## src/rtl/div_if.sv

```systemverilog
// div_if: handshake and result bus between the control unit and the divider.
// Optional macro DIV_UNSIGNED_EN adds the divU select line.
interface div_if #(parameter int WIDTH = 32);
    logic [WIDTH-1:0] srcA;
    logic [WIDTH-1:0] srcB;
    logic             divCtrl;
    logic [WIDTH-1:0] hi;
    logic [WIDTH-1:0] lo;
    logic             busy;
    logic             done;
    logic             divZero;
`ifdef DIV_UNSIGNED_EN
    logic             divU;
    modport master (output srcA, srcB, divCtrl, divU, input hi, lo, busy, done, divZero);
    modport slave  (input srcA, srcB, divCtrl, divU, output hi, lo, busy, done, divZero);
`else
    modport master (output srcA, srcB, divCtrl, input hi, lo, busy, done, divZero);
    modport slave  (input srcA, srcB, divCtrl, output hi, lo, busy, done, divZero);
`endif
endinterface

```

## src/rtl/div.sv

```systemverilog
// div: sequential signed restoring divider, lo = quotient, hi = remainder.
// Optional macro DIV_UNSIGNED_EN enables unsigned division via divU.
module div #(
    parameter int WIDTH = 32
) (
    input logic clk,
    input logic reset,
    div_if.slave bus
);
    localparam int CW = $clog2(WIDTH);
    typedef enum logic [1:0] {IDLE, RUN, FIX} state_t;
    state_t           r_state;
    logic [WIDTH-1:0] r_rem;
    logic [WIDTH-1:0] r_quo;
    logic [WIDTH-1:0] r_div;
    logic [WIDTH-1:0] r_hi;
    logic [WIDTH-1:0] r_lo;
    logic [CW-1:0]    r_cnt;
    logic             r_qs;
    logic             r_rs;
    logic             r_zero;
    logic             r_busy;
    logic             r_done;
    logic             r_dz;
    logic             w_u;
    logic             w_sa;
    logic             w_sb;
    logic             w_zb;
    logic [WIDTH-1:0] w_ma;
    logic [WIDTH-1:0] w_mb;
    logic [WIDTH:0]   w_sh;
    logic [WIDTH:0]   w_sub;
    logic             w_ge;
`ifdef DIV_UNSIGNED_EN
    assign w_u = bus.divU;
`else
    assign w_u = 1'b0;
`endif
    assign w_sa  = bus.srcA[WIDTH-1] & ~w_u;
    assign w_sb  = bus.srcB[WIDTH-1] & ~w_u;
    assign w_zb  = bus.srcB == '0;
    assign w_ma  = w_sa ? -bus.srcA : bus.srcA;
    assign w_mb  = w_sb ? -bus.srcB : bus.srcB;
    // One extra bit keeps the trial subtraction exact for full-range unsigned divisors.
    assign w_sh  = {r_rem, r_quo[WIDTH-1]};
    assign w_sub = w_sh - {1'b0, r_div};
    assign w_ge  = ~w_sub[WIDTH];
    assign bus.hi      = r_hi;
    assign bus.lo      = r_lo;
    assign bus.busy    = r_busy;
    assign bus.done    = r_done;
    assign bus.divZero = r_dz;
    // Control FSM and datapath; divide-by-zero preloads rem/quo so FIX emits srcA and all ones unchanged.
    always_ff @(posedge clk) begin
        if (!reset) begin
            r_state <= IDLE;
            r_rem   <= '0;
            r_quo   <= '0;
            r_div   <= '0;
            r_hi    <= '0;
            r_lo    <= '0;
            r_cnt   <= '0;
            r_qs    <= 1'b0;
            r_rs    <= 1'b0;
            r_zero  <= 1'b0;
            r_busy  <= 1'b0;
            r_done  <= 1'b0;
            r_dz    <= 1'b0;
        end else begin
            r_done <= 1'b0;
            r_busy <= r_state == RUN;
            case (r_state)
                IDLE: if (bus.divCtrl) begin
                    r_rem   <= w_zb ? bus.srcA : '0;
                    r_quo   <= w_zb ? '1 : w_ma;
                    r_div   <= w_mb;
                    r_qs    <= ~w_zb & (w_sa ^ w_sb);
                    r_rs    <= ~w_zb & w_sa;
                    r_zero  <= w_zb;
                    r_cnt   <= '0;
                    r_dz    <= 1'b0;
                    r_state <= w_zb ? FIX : RUN;
                end
                RUN: begin
                    r_rem   <= w_ge ? w_sub[WIDTH-1:0] : w_sh[WIDTH-1:0];
                    r_quo   <= {r_quo[WIDTH-2:0], w_ge};
                    r_cnt   <= r_cnt + 1'b1;
                    r_state <= r_cnt == CW'(WIDTH - 1) ? FIX : RUN;
                end
                FIX: begin
                    r_lo    <= r_qs ? -r_quo : r_quo;
                    r_hi    <= r_rs ? -r_rem : r_rem;
                    r_dz    <= r_zero;
                    r_done  <= 1'b1;
                    r_state <= IDLE;
                end
                default: r_state <= IDLE;
            endcase
        end
    end
endmodule

```

## src/flat_wrapper.sv

```systemverilog
// flat-port wrapper written by rule: the top's interface ports become plain ports
module div_flat 
#(
    parameter int WIDTH = 32
)
  (clk, reset, bus_srcA, bus_srcB, bus_divCtrl, bus_hi, bus_lo, bus_busy, bus_done, bus_divZero);
  div_if #(.WIDTH(WIDTH)) bus_i ();
  input logic clk;
  input logic reset;
  input wire logic [$bits(bus_i.srcA)-1:0] bus_srcA;
  input wire logic [$bits(bus_i.srcB)-1:0] bus_srcB;
  input wire logic [$bits(bus_i.divCtrl)-1:0] bus_divCtrl;
  output wire logic [$bits(bus_i.hi)-1:0] bus_hi;
  output wire logic [$bits(bus_i.lo)-1:0] bus_lo;
  output wire logic [$bits(bus_i.busy)-1:0] bus_busy;
  output wire logic [$bits(bus_i.done)-1:0] bus_done;
  output wire logic [$bits(bus_i.divZero)-1:0] bus_divZero;
  assign bus_i.srcA = bus_srcA;
  assign bus_i.srcB = bus_srcB;
  assign bus_i.divCtrl = bus_divCtrl;
  assign bus_hi = bus_i.hi;
  assign bus_lo = bus_i.lo;
  assign bus_busy = bus_i.busy;
  assign bus_done = bus_i.done;
  assign bus_divZero = bus_i.divZero;
  div #(.WIDTH(WIDTH)) u_core (.clk(clk), .reset(reset), .bus(bus_i));
endmodule
```

## config.mk

```make
export PLATFORM = asap7
export DESIGN_NAME = div_flat
export DESIGN_NICKNAME = d
export VERILOG_FILES = /design/src/rtl/div_if.sv /design/src/rtl/div.sv /design/src/flat_wrapper.sv
export SDC_FILE = /design/constraint.sdc
export NUM_CORES = 1
export LEC_CHECK = 0
export ABC_AREA = 1
export CAP_MARGIN = 40
export CELL_PAD_IN_SITES_DETAIL_PLACEMENT = 1
export CELL_PAD_IN_SITES_GLOBAL_PLACEMENT = 1
export CORE_ASPECT_RATIO = 0.7
export CORE_MARGIN = 1
export CORE_UTILIZATION = 54
export CORNER = WC
export DETAILED_ROUTE_END_ITERATION = 12
export DONT_BUFFER_PORTS = 1
export PLACE_DENSITY_LB_ADDON = 0.1
export SLEW_MARGIN = 20
export SYNTH_ARGS = -nofsm -noshare
export SYNTH_HDL_FRONTEND = slang
export SYNTH_SLANG_ARGS = --single-unit
```

## constraint.sdc

```tcl
# times in ps, capacitances in fF
create_clock -name clk -period 1194 [get_ports clk]
set_input_delay 238.8 -clock clk [delete_from_list [all_inputs] [get_ports clk]]
set_output_delay 238.8 -clock clk [all_outputs]
set_load 2 [all_outputs]
```

==> impl_metrics.yaml, run 1 <==
clock_tree:
  clockBufferDepth: 2
  path_clk_slew_ps: 20
  cts_setup_buffers: 0
  cts_root_buf: "BUFx8"
  clock-sinks: 173
  h-tree-depth: 4
  ctsHoldBuffers: 0
  cts_resized: 0
  cts_made_buffers: 17
  clk_latency_ps: 119
  cts_tree: "done"
global_route:
  overflow: 0
  grt_max_degree: 65
  grt.total_usage_pct: 13.4
  grt_pass1_vias: 15000
  grt_pass1_wl_mm: 8.31
synthesis:
  postSynth.asyncResetShare_pct: 0
  yosys_warnings: 1
  syn_area_per_cell_sq_um: 0.114
  yosysUniqueCellTypes: 39
  synth_comb_area_leader: "compound AO/OA/AOI/OAI gates"
  syn_inst: 1932
  ys_seq_area_share_pct: 22.9
  synthXorXnorAreaFrac_pct: 12.5
  ys_ff_latch: 173
  syn_area_sq_um: 220
  synthAdderAreaFrac_pct: 0.152
  syn-num-nets: 2000
  synth_compound_area_share_pct: 33.6
  synthFlopType: "DFFHQNx1"
  synth-simple-area-share_pct: 21.4
setup_path:
  path_class: "flip-flop to flip-flop"
  cp.required_ps: 1286
  endpoint_kind: "flip-flop"
  path_max_fanout: 12
  r2r_cells: 14
  arrival_ps: 881
  cp-start-kind: "flip-flop"
  rrSetupSlack_ps: 405
floorplanning:
  die_x_microns: 26.1
  die_area_sq_um: 494
  core.rowCount: 62
  die_y_microns: 18.9
  ios: 134
  core_area_sq_um: 403
  initial_utilization_pct: 54.6
route:
  wl_mm: 5.41
  antenna_left: 0
  vias_per_cell: 8.04
  wl_m4_microns: 523
  m3_length_mm: 2.50
  vias: 16000
  wl_per_cell_microns: 2.71
  drt_iter0_markers: 240
  wl_m2_mm: 2.21
  drc: 0
  drt_first_pass_iters: 4
pwr:
  p_comb_share_pct: 40.6
  internal-power_uw: 344
  powerDensity_mw_per_mm2: 2430
  vdd_ir_drop_max_mv: 1.19
  p_leak_uw: 2.61
  p_sw_share_pct: 36.8
  clockPowerShare_pct: 30.0
  p_switching_uw: 202
  seq_power_share_pct: 29.4
cells_and_area:
  layout-drive-gt1-share_pct: 21.7
  final_common_cell: "AOI21x1"
  final_core_util_pct: 55.9
  synthToLayoutAreaGrowth_pct: 2.34
  final_cell_mix: "268 x AOI21x1, 258 x INVx1, 229 x AO21x1, 172 x NAND2x1, 172 x DFFHQNx1"
  fin_nets: 1926
  antenna_cells: 0
run_status:
  status: "completed"
placed_design:
  dp_hpwl_mm: 4.24
  place.port_buffers: 0
  place.gp.congestion: 0.574
timing:
  setup_viol: 0
  worst_pin_slew_ps: 239
  fmax_mhz: 1270
  drv_slew: 0
  hold_viol_final: 0
  timing.setup.tns_ps: 0
  rsz0062_at_grt: "false"
  fin_skew_ps: 9.71
  fin_crit_sh_pct: 66.1
  relSlewSlack_pct: 25.3
  finalCriticalPeriod_ps: 789
worst_hold_path:
  whs_path_depth: 1
  min_path_type: "flip-flop to flip-flop"
run:
  max-cap-violations: 0
[worst paths after layout]
check	from	end
hold reg to reg	u_core.bus.lo[0]$_SDFFE_PN0P_	u_core.bus.lo[0]$_SDFFE_PN0P_
setup / recovery	u_core.r_quo[31]$_SDFFE_PN0P_	u_core.r_rem[27]$_SDFFE_PN0P_
setup reg to reg	u_core.r_quo[31]$_SDFFE_PN0P_	u_core.r_rem[27]$_SDFFE_PN0P_
hold / removal	u_core.bus.lo[0]$_SDFFE_PN0P_	u_core.bus.lo[0]$_SDFFE_PN0P_
[area by class of cell]
| type | instances | area, sq um |
|---|---|---|
| tap | 124 | 3.62 |
| multi-input combinational | 1378 | 149 |
| timing repair buffer | 23 | 2.55 |
| inverter | 265 | 11.8 |
| sequential | 173 | 50.5 |
| clock buffer | 27 | 7.26 |
| fill | 2972 | 178 |
| clock inverter | 5 | 0.714 |
[stage by stage]
step                      cells  setup slack (ps)  hold WS, ps  total power (uW)  instance area, sq um
after floorplan            1932               511         75.6               364                   220
after global placement     1957               398         78.4               382                   216
after detailed placement   1959               386         79.9               385                   216
after CTS                  1991               386         80.1               547                   224
after global routing       1995               361         82.4               565                   225
final                      1995               405         78.7               549                   225
[sequential cells by signal, indices dropped and copies added, names as in the netlist]
signal              flops
u_core.bus.lo          32
u_core.bus.busy         1
u_core.r_div           32
u_core.r_rem           32
u_core.bus.divZero      1
u_core.r_zero           1
u_core.bus.done         1
u_core.bus.hi          32
u_core.r_cnt            5
u_core.r_qs             1
u_core.r_quo           32
u_core.r_state          2
u_core.r_rs             1
[routing by layer]
layer	track usage, %	up-vias	share of wire [%]
M7	0	-	0
M2	33.3	8997	41
M4	3.73	137	9.7
M1	-	6129	-
M5	2.79	0	3.2
M6	0	0	0
M3	25.5	770	46
[critical path: stages, from the launching register on]
cell and delay, ps:
DFFHQNx1 116, INVx1 41, NOR2x1 35, FAx1 63, OAI21x1 43, AOI21x1 40
NAND2x1 23, AOI21x1 39, OAI21x1 35, NAND3x1 107, NAND2x2 76, BUFx10 67
AOI21x1 24, NAND2x1 21, AOI21x1 19
[power by group through the flow]
stage	Clock, uW	Sequential, uW	Combinational, uW
after floorplan	0	159	205
after global placement	0	165	217
after detailed placement	0	165	219
after CTS	165	161	220
after global routing	170	162	233
final	164	161	223
[cell usage after synthesis (all sizes together), types with 17 or more instances]
cell type | number | area, sq um
AO21 | 229 | 20.0
AOI21 | 268 | 31.3
NAND3 | 17 | 2.73
OA21 | 94 | 9.59
OAI21 | 96 | 11.2
XNOR2 | 42 | 6.74
AND2 | 50 | 4.37
BUF | 116 | 9.16
INV | 265 | 11.6
NOR2 | 152 | 13.5
XOR2 | 130 | 20.8
NAND2 | 180 | 16.2
AND3 | 49 | 4.30
DFFHQN | 173 | 50.4
[kinds of logic after synthesis]
| family | after synthesis |
|---|---|
| simple gates | 503 |
| xor+xnor | 172 |
| compound gates | 701 |
| fa+ha+maj | 2 |
| buf+inv | 381 |
| flops | 173 |
No activity file was read; power rests on OpenSTA's default activity.
==> run 2: changes to the inputs <==
--- a/config.mk
+++ b/config.mk
@@ -11,7 +11,7 @@
 export CELL_PAD_IN_SITES_GLOBAL_PLACEMENT = 1
 export CORE_ASPECT_RATIO = 0.7
 export CORE_MARGIN = 1
-export CORE_UTILIZATION = 54
+export CORE_UTILIZATION = 46
 export CORNER = WC
 export DETAILED_ROUTE_END_ITERATION = 12
 export DONT_BUFFER_PORTS = 1
==> constraint.sdc (replaced) <==
# times in ps, capacitances in fF
create_clock -name clk -period 665 [get_ports clk]
set_input_delay 133 -clock clk [delete_from_list [all_inputs] [get_ports clk]]
set_output_delay 133 -clock clk [all_outputs]
set_load 2 [all_outputs]
==> impl_metrics.yaml, run 2 (synthesis gave the netlist of run 1 again) <==
setup_path:
  path_class: "flip-flop to flip-flop"
  r2r_cells: 13
  crit_slowest_cell: "DFFHQNx1"
  path_max_fanout: 14
  rrSetupSlack_ps: 34
  worstReg2RegStart: "u_core.r_rem[28]$_SDFFE_PN0P_"
  arrival_ps: 723
  cp-start-kind: "flip-flop"
  endpoint_kind: "flip-flop"
  r2r-end: "u_core.r_rem[23]$_SDFFE_PN0P_"
  crit_chain: "XNOR2x2 > INVx1 > NOR2x1 > NAND2x1 > NOR2x1 > AOI21x1 > INVx2 > OAI21x1 > NAND2x1 > BUFx3 > NAND2x1 > OAI21x1 > AOI21x1"
  crit_path_frequent_cell: "NAND2x1"
  cp.required_ps: 757
  max_stage_delay_ps: 116
route:
  drc: 0
  drt_first_pass_iters: 4
  drt_iter0_markers: 189
  vias: 16000
  antenna_left: 0
  wl_per_cell_microns: 2.70
  vias_per_cell: 7.72
  wl_mm: 5.60
floorplanning:
  core.rowCount: 67
  core_area_sq_um: 472
  die_x_microns: 28.1
  ios: 134
  die_y_microns: 20.3
  die_area_sq_um: 572
  initial_utilization_pct: 46.7
pwr:
  clockPowerShare_pct: 29.6
  vdd_ir_drop_max_mv: 2.37
  seq_power_share_pct: 28.9
  p_switching_uw: 368
  powerDensity_mw_per_mm2: 4290
  p_sw_share_pct: 37.5
  internal-power_uw: 611
  power_uw: 982
  p_leak_uw: 2.65
  p_comb_share_pct: 41.5
timing:
  hold_viol_final: 0
  fin_crit_sh_pct: 94.9
  fmax_mhz: 1590
  whs_ps: 20.8
  setup_viol: 0
  drv_slew: 0
  worst_pin_slew_ps: 239
  relSlewSlack_pct: 25.3
  rsz0062_at_grt: "false"
  timing.setup.tns_ps: 0
  fin_skew_ps: 10.1
  finalCriticalPeriod_ps: 631
clock_tree:
  cts_resized: 0
  cts_made_buffers: 17
  clk_latency_ps: 121
  h-tree-depth: 4
  ctsHoldBuffers: 0
  clock-sinks: 173
  clockBufferDepth: 2
  cts_setup_buffers: 0
  cts_root_buf: "BUFx8"
  path_clk_slew_ps: 21
  cts_tree: "done"
cells_and_area:
  synthToLayoutAreaGrowth_pct: 3.96
  seq_area_sq_um: 50.5
  multi_input_area_sq_um: 149
  fin_nets: 1964
  antenna_cells: 0
  final_common_cell: "AOI21x1"
  layout-drive-gt1-share_pct: 23.2
  fillers: 3354
  final_cell_mix: "268 x AOI21x1, 258 x INVx1, 229 x AO21x1, 172 x NAND2x1, 172 x DFFHQNx1"
global_route:
  grt_max_degree: 63
  overflow: 0
  grt.total_usage_pct: 11.8
  grt_pass1_wl_mm: 8.44
  grt_pass1_vias: 14900
run_status:
  status: "completed"
worst_hold_path:
  hp-start: "bus_srcB[0]"
  min_path_type: "input pin to flip-flop"
  hold_end: "u_core.r_div[0]$_SDFFE_PN0P_"
  whs_path_depth: 1
placed_design:
  place.gp.congestion: 0.608
  dp_hpwl_mm: 4.48
  place.port_buffers: 0
run:
  max-cap-violations: 0
==> run 2: power groups by stage <==
stage,sequential (uW),clock [uW],combinational [uW]
floorplan,284,0,367
global placement,292,0,403
detailed placement,292,0,406
CTS,284,293,408
global route,285,301,426
finish,284,290,407
==> run 2: per-stage QoR <==
stage	utilization, %	instance area (sq um)	setup WS (ps)	instances
after floorplan	-	220	74.7	1932
after global placement	46.9	221	27.4	2045
after detailed placement	46.9	221	21.5	2045
after CTS	48.5	229	42.7	2076
after global routing	48.5	229	14.5	2076
final	48.5	229	34.2	2076
==> run 2: critical path, delay by kind of cell (launching register included) <==
family | cells | cell delay, ps
XOR/XNOR | 1 | 77
buffers and inverters | 3 | 103
AO/OA/AOI/OAI | 4 | 127
flip-flops | 1 | 116
AND/OR/NAND/NOR | 5 | 170
==> run 2: metal layers <==
metal  global-route usage [%]  wire [microns]
M4                       3.42             434
M2                       29.1            2420
M3                       22.3            2530
M5                       2.88             211
M7                          0               0
M6                          0               0
==> run 2: how the worst max path moves through the flow <==
stage / to / cells after the start / from / slack, ps
2_1_floorplan: u_core.r_rem[20]$_SDFFE_PN0P_ / 14 / u_core.r_quo[31]$_SDFFE_PN0P_ / 75
3_3_place_gp: u_core.r_quo[31]$_SDFFE_PN0P_ / 10 / bus_srcB[0] / 27
3_5_place_dp: u_core.r_quo[31]$_SDFFE_PN0P_ / 10 / bus_srcB[0] / 21
4_1_cts: u_core.r_rem[23]$_SDFFE_PN0P_ / 13 / u_core.r_rem[28]$_SDFFE_PN0P_ / 43
5_1_grt: u_core.r_rem[23]$_SDFFE_PN0P_ / 14 / u_core.r_quo[31]$_SDFFE_PN0P_ / 15
6_report: u_core.r_rem[23]$_SDFFE_PN0P_ / 13 / u_core.r_rem[28]$_SDFFE_PN0P_ / 34
==> run 2: area by class of cell <==
type / count / share of cell area [%]
multi-input cells: 1378 / 65.1
flip-flops and latches: 173 / 22.0
inverters: 265 / 5.15
clock buffers: 23 / 2.96
repair buffers: 61 / 2.19
well taps: 168 / 2.14
clock inverters: 8 / 0.440
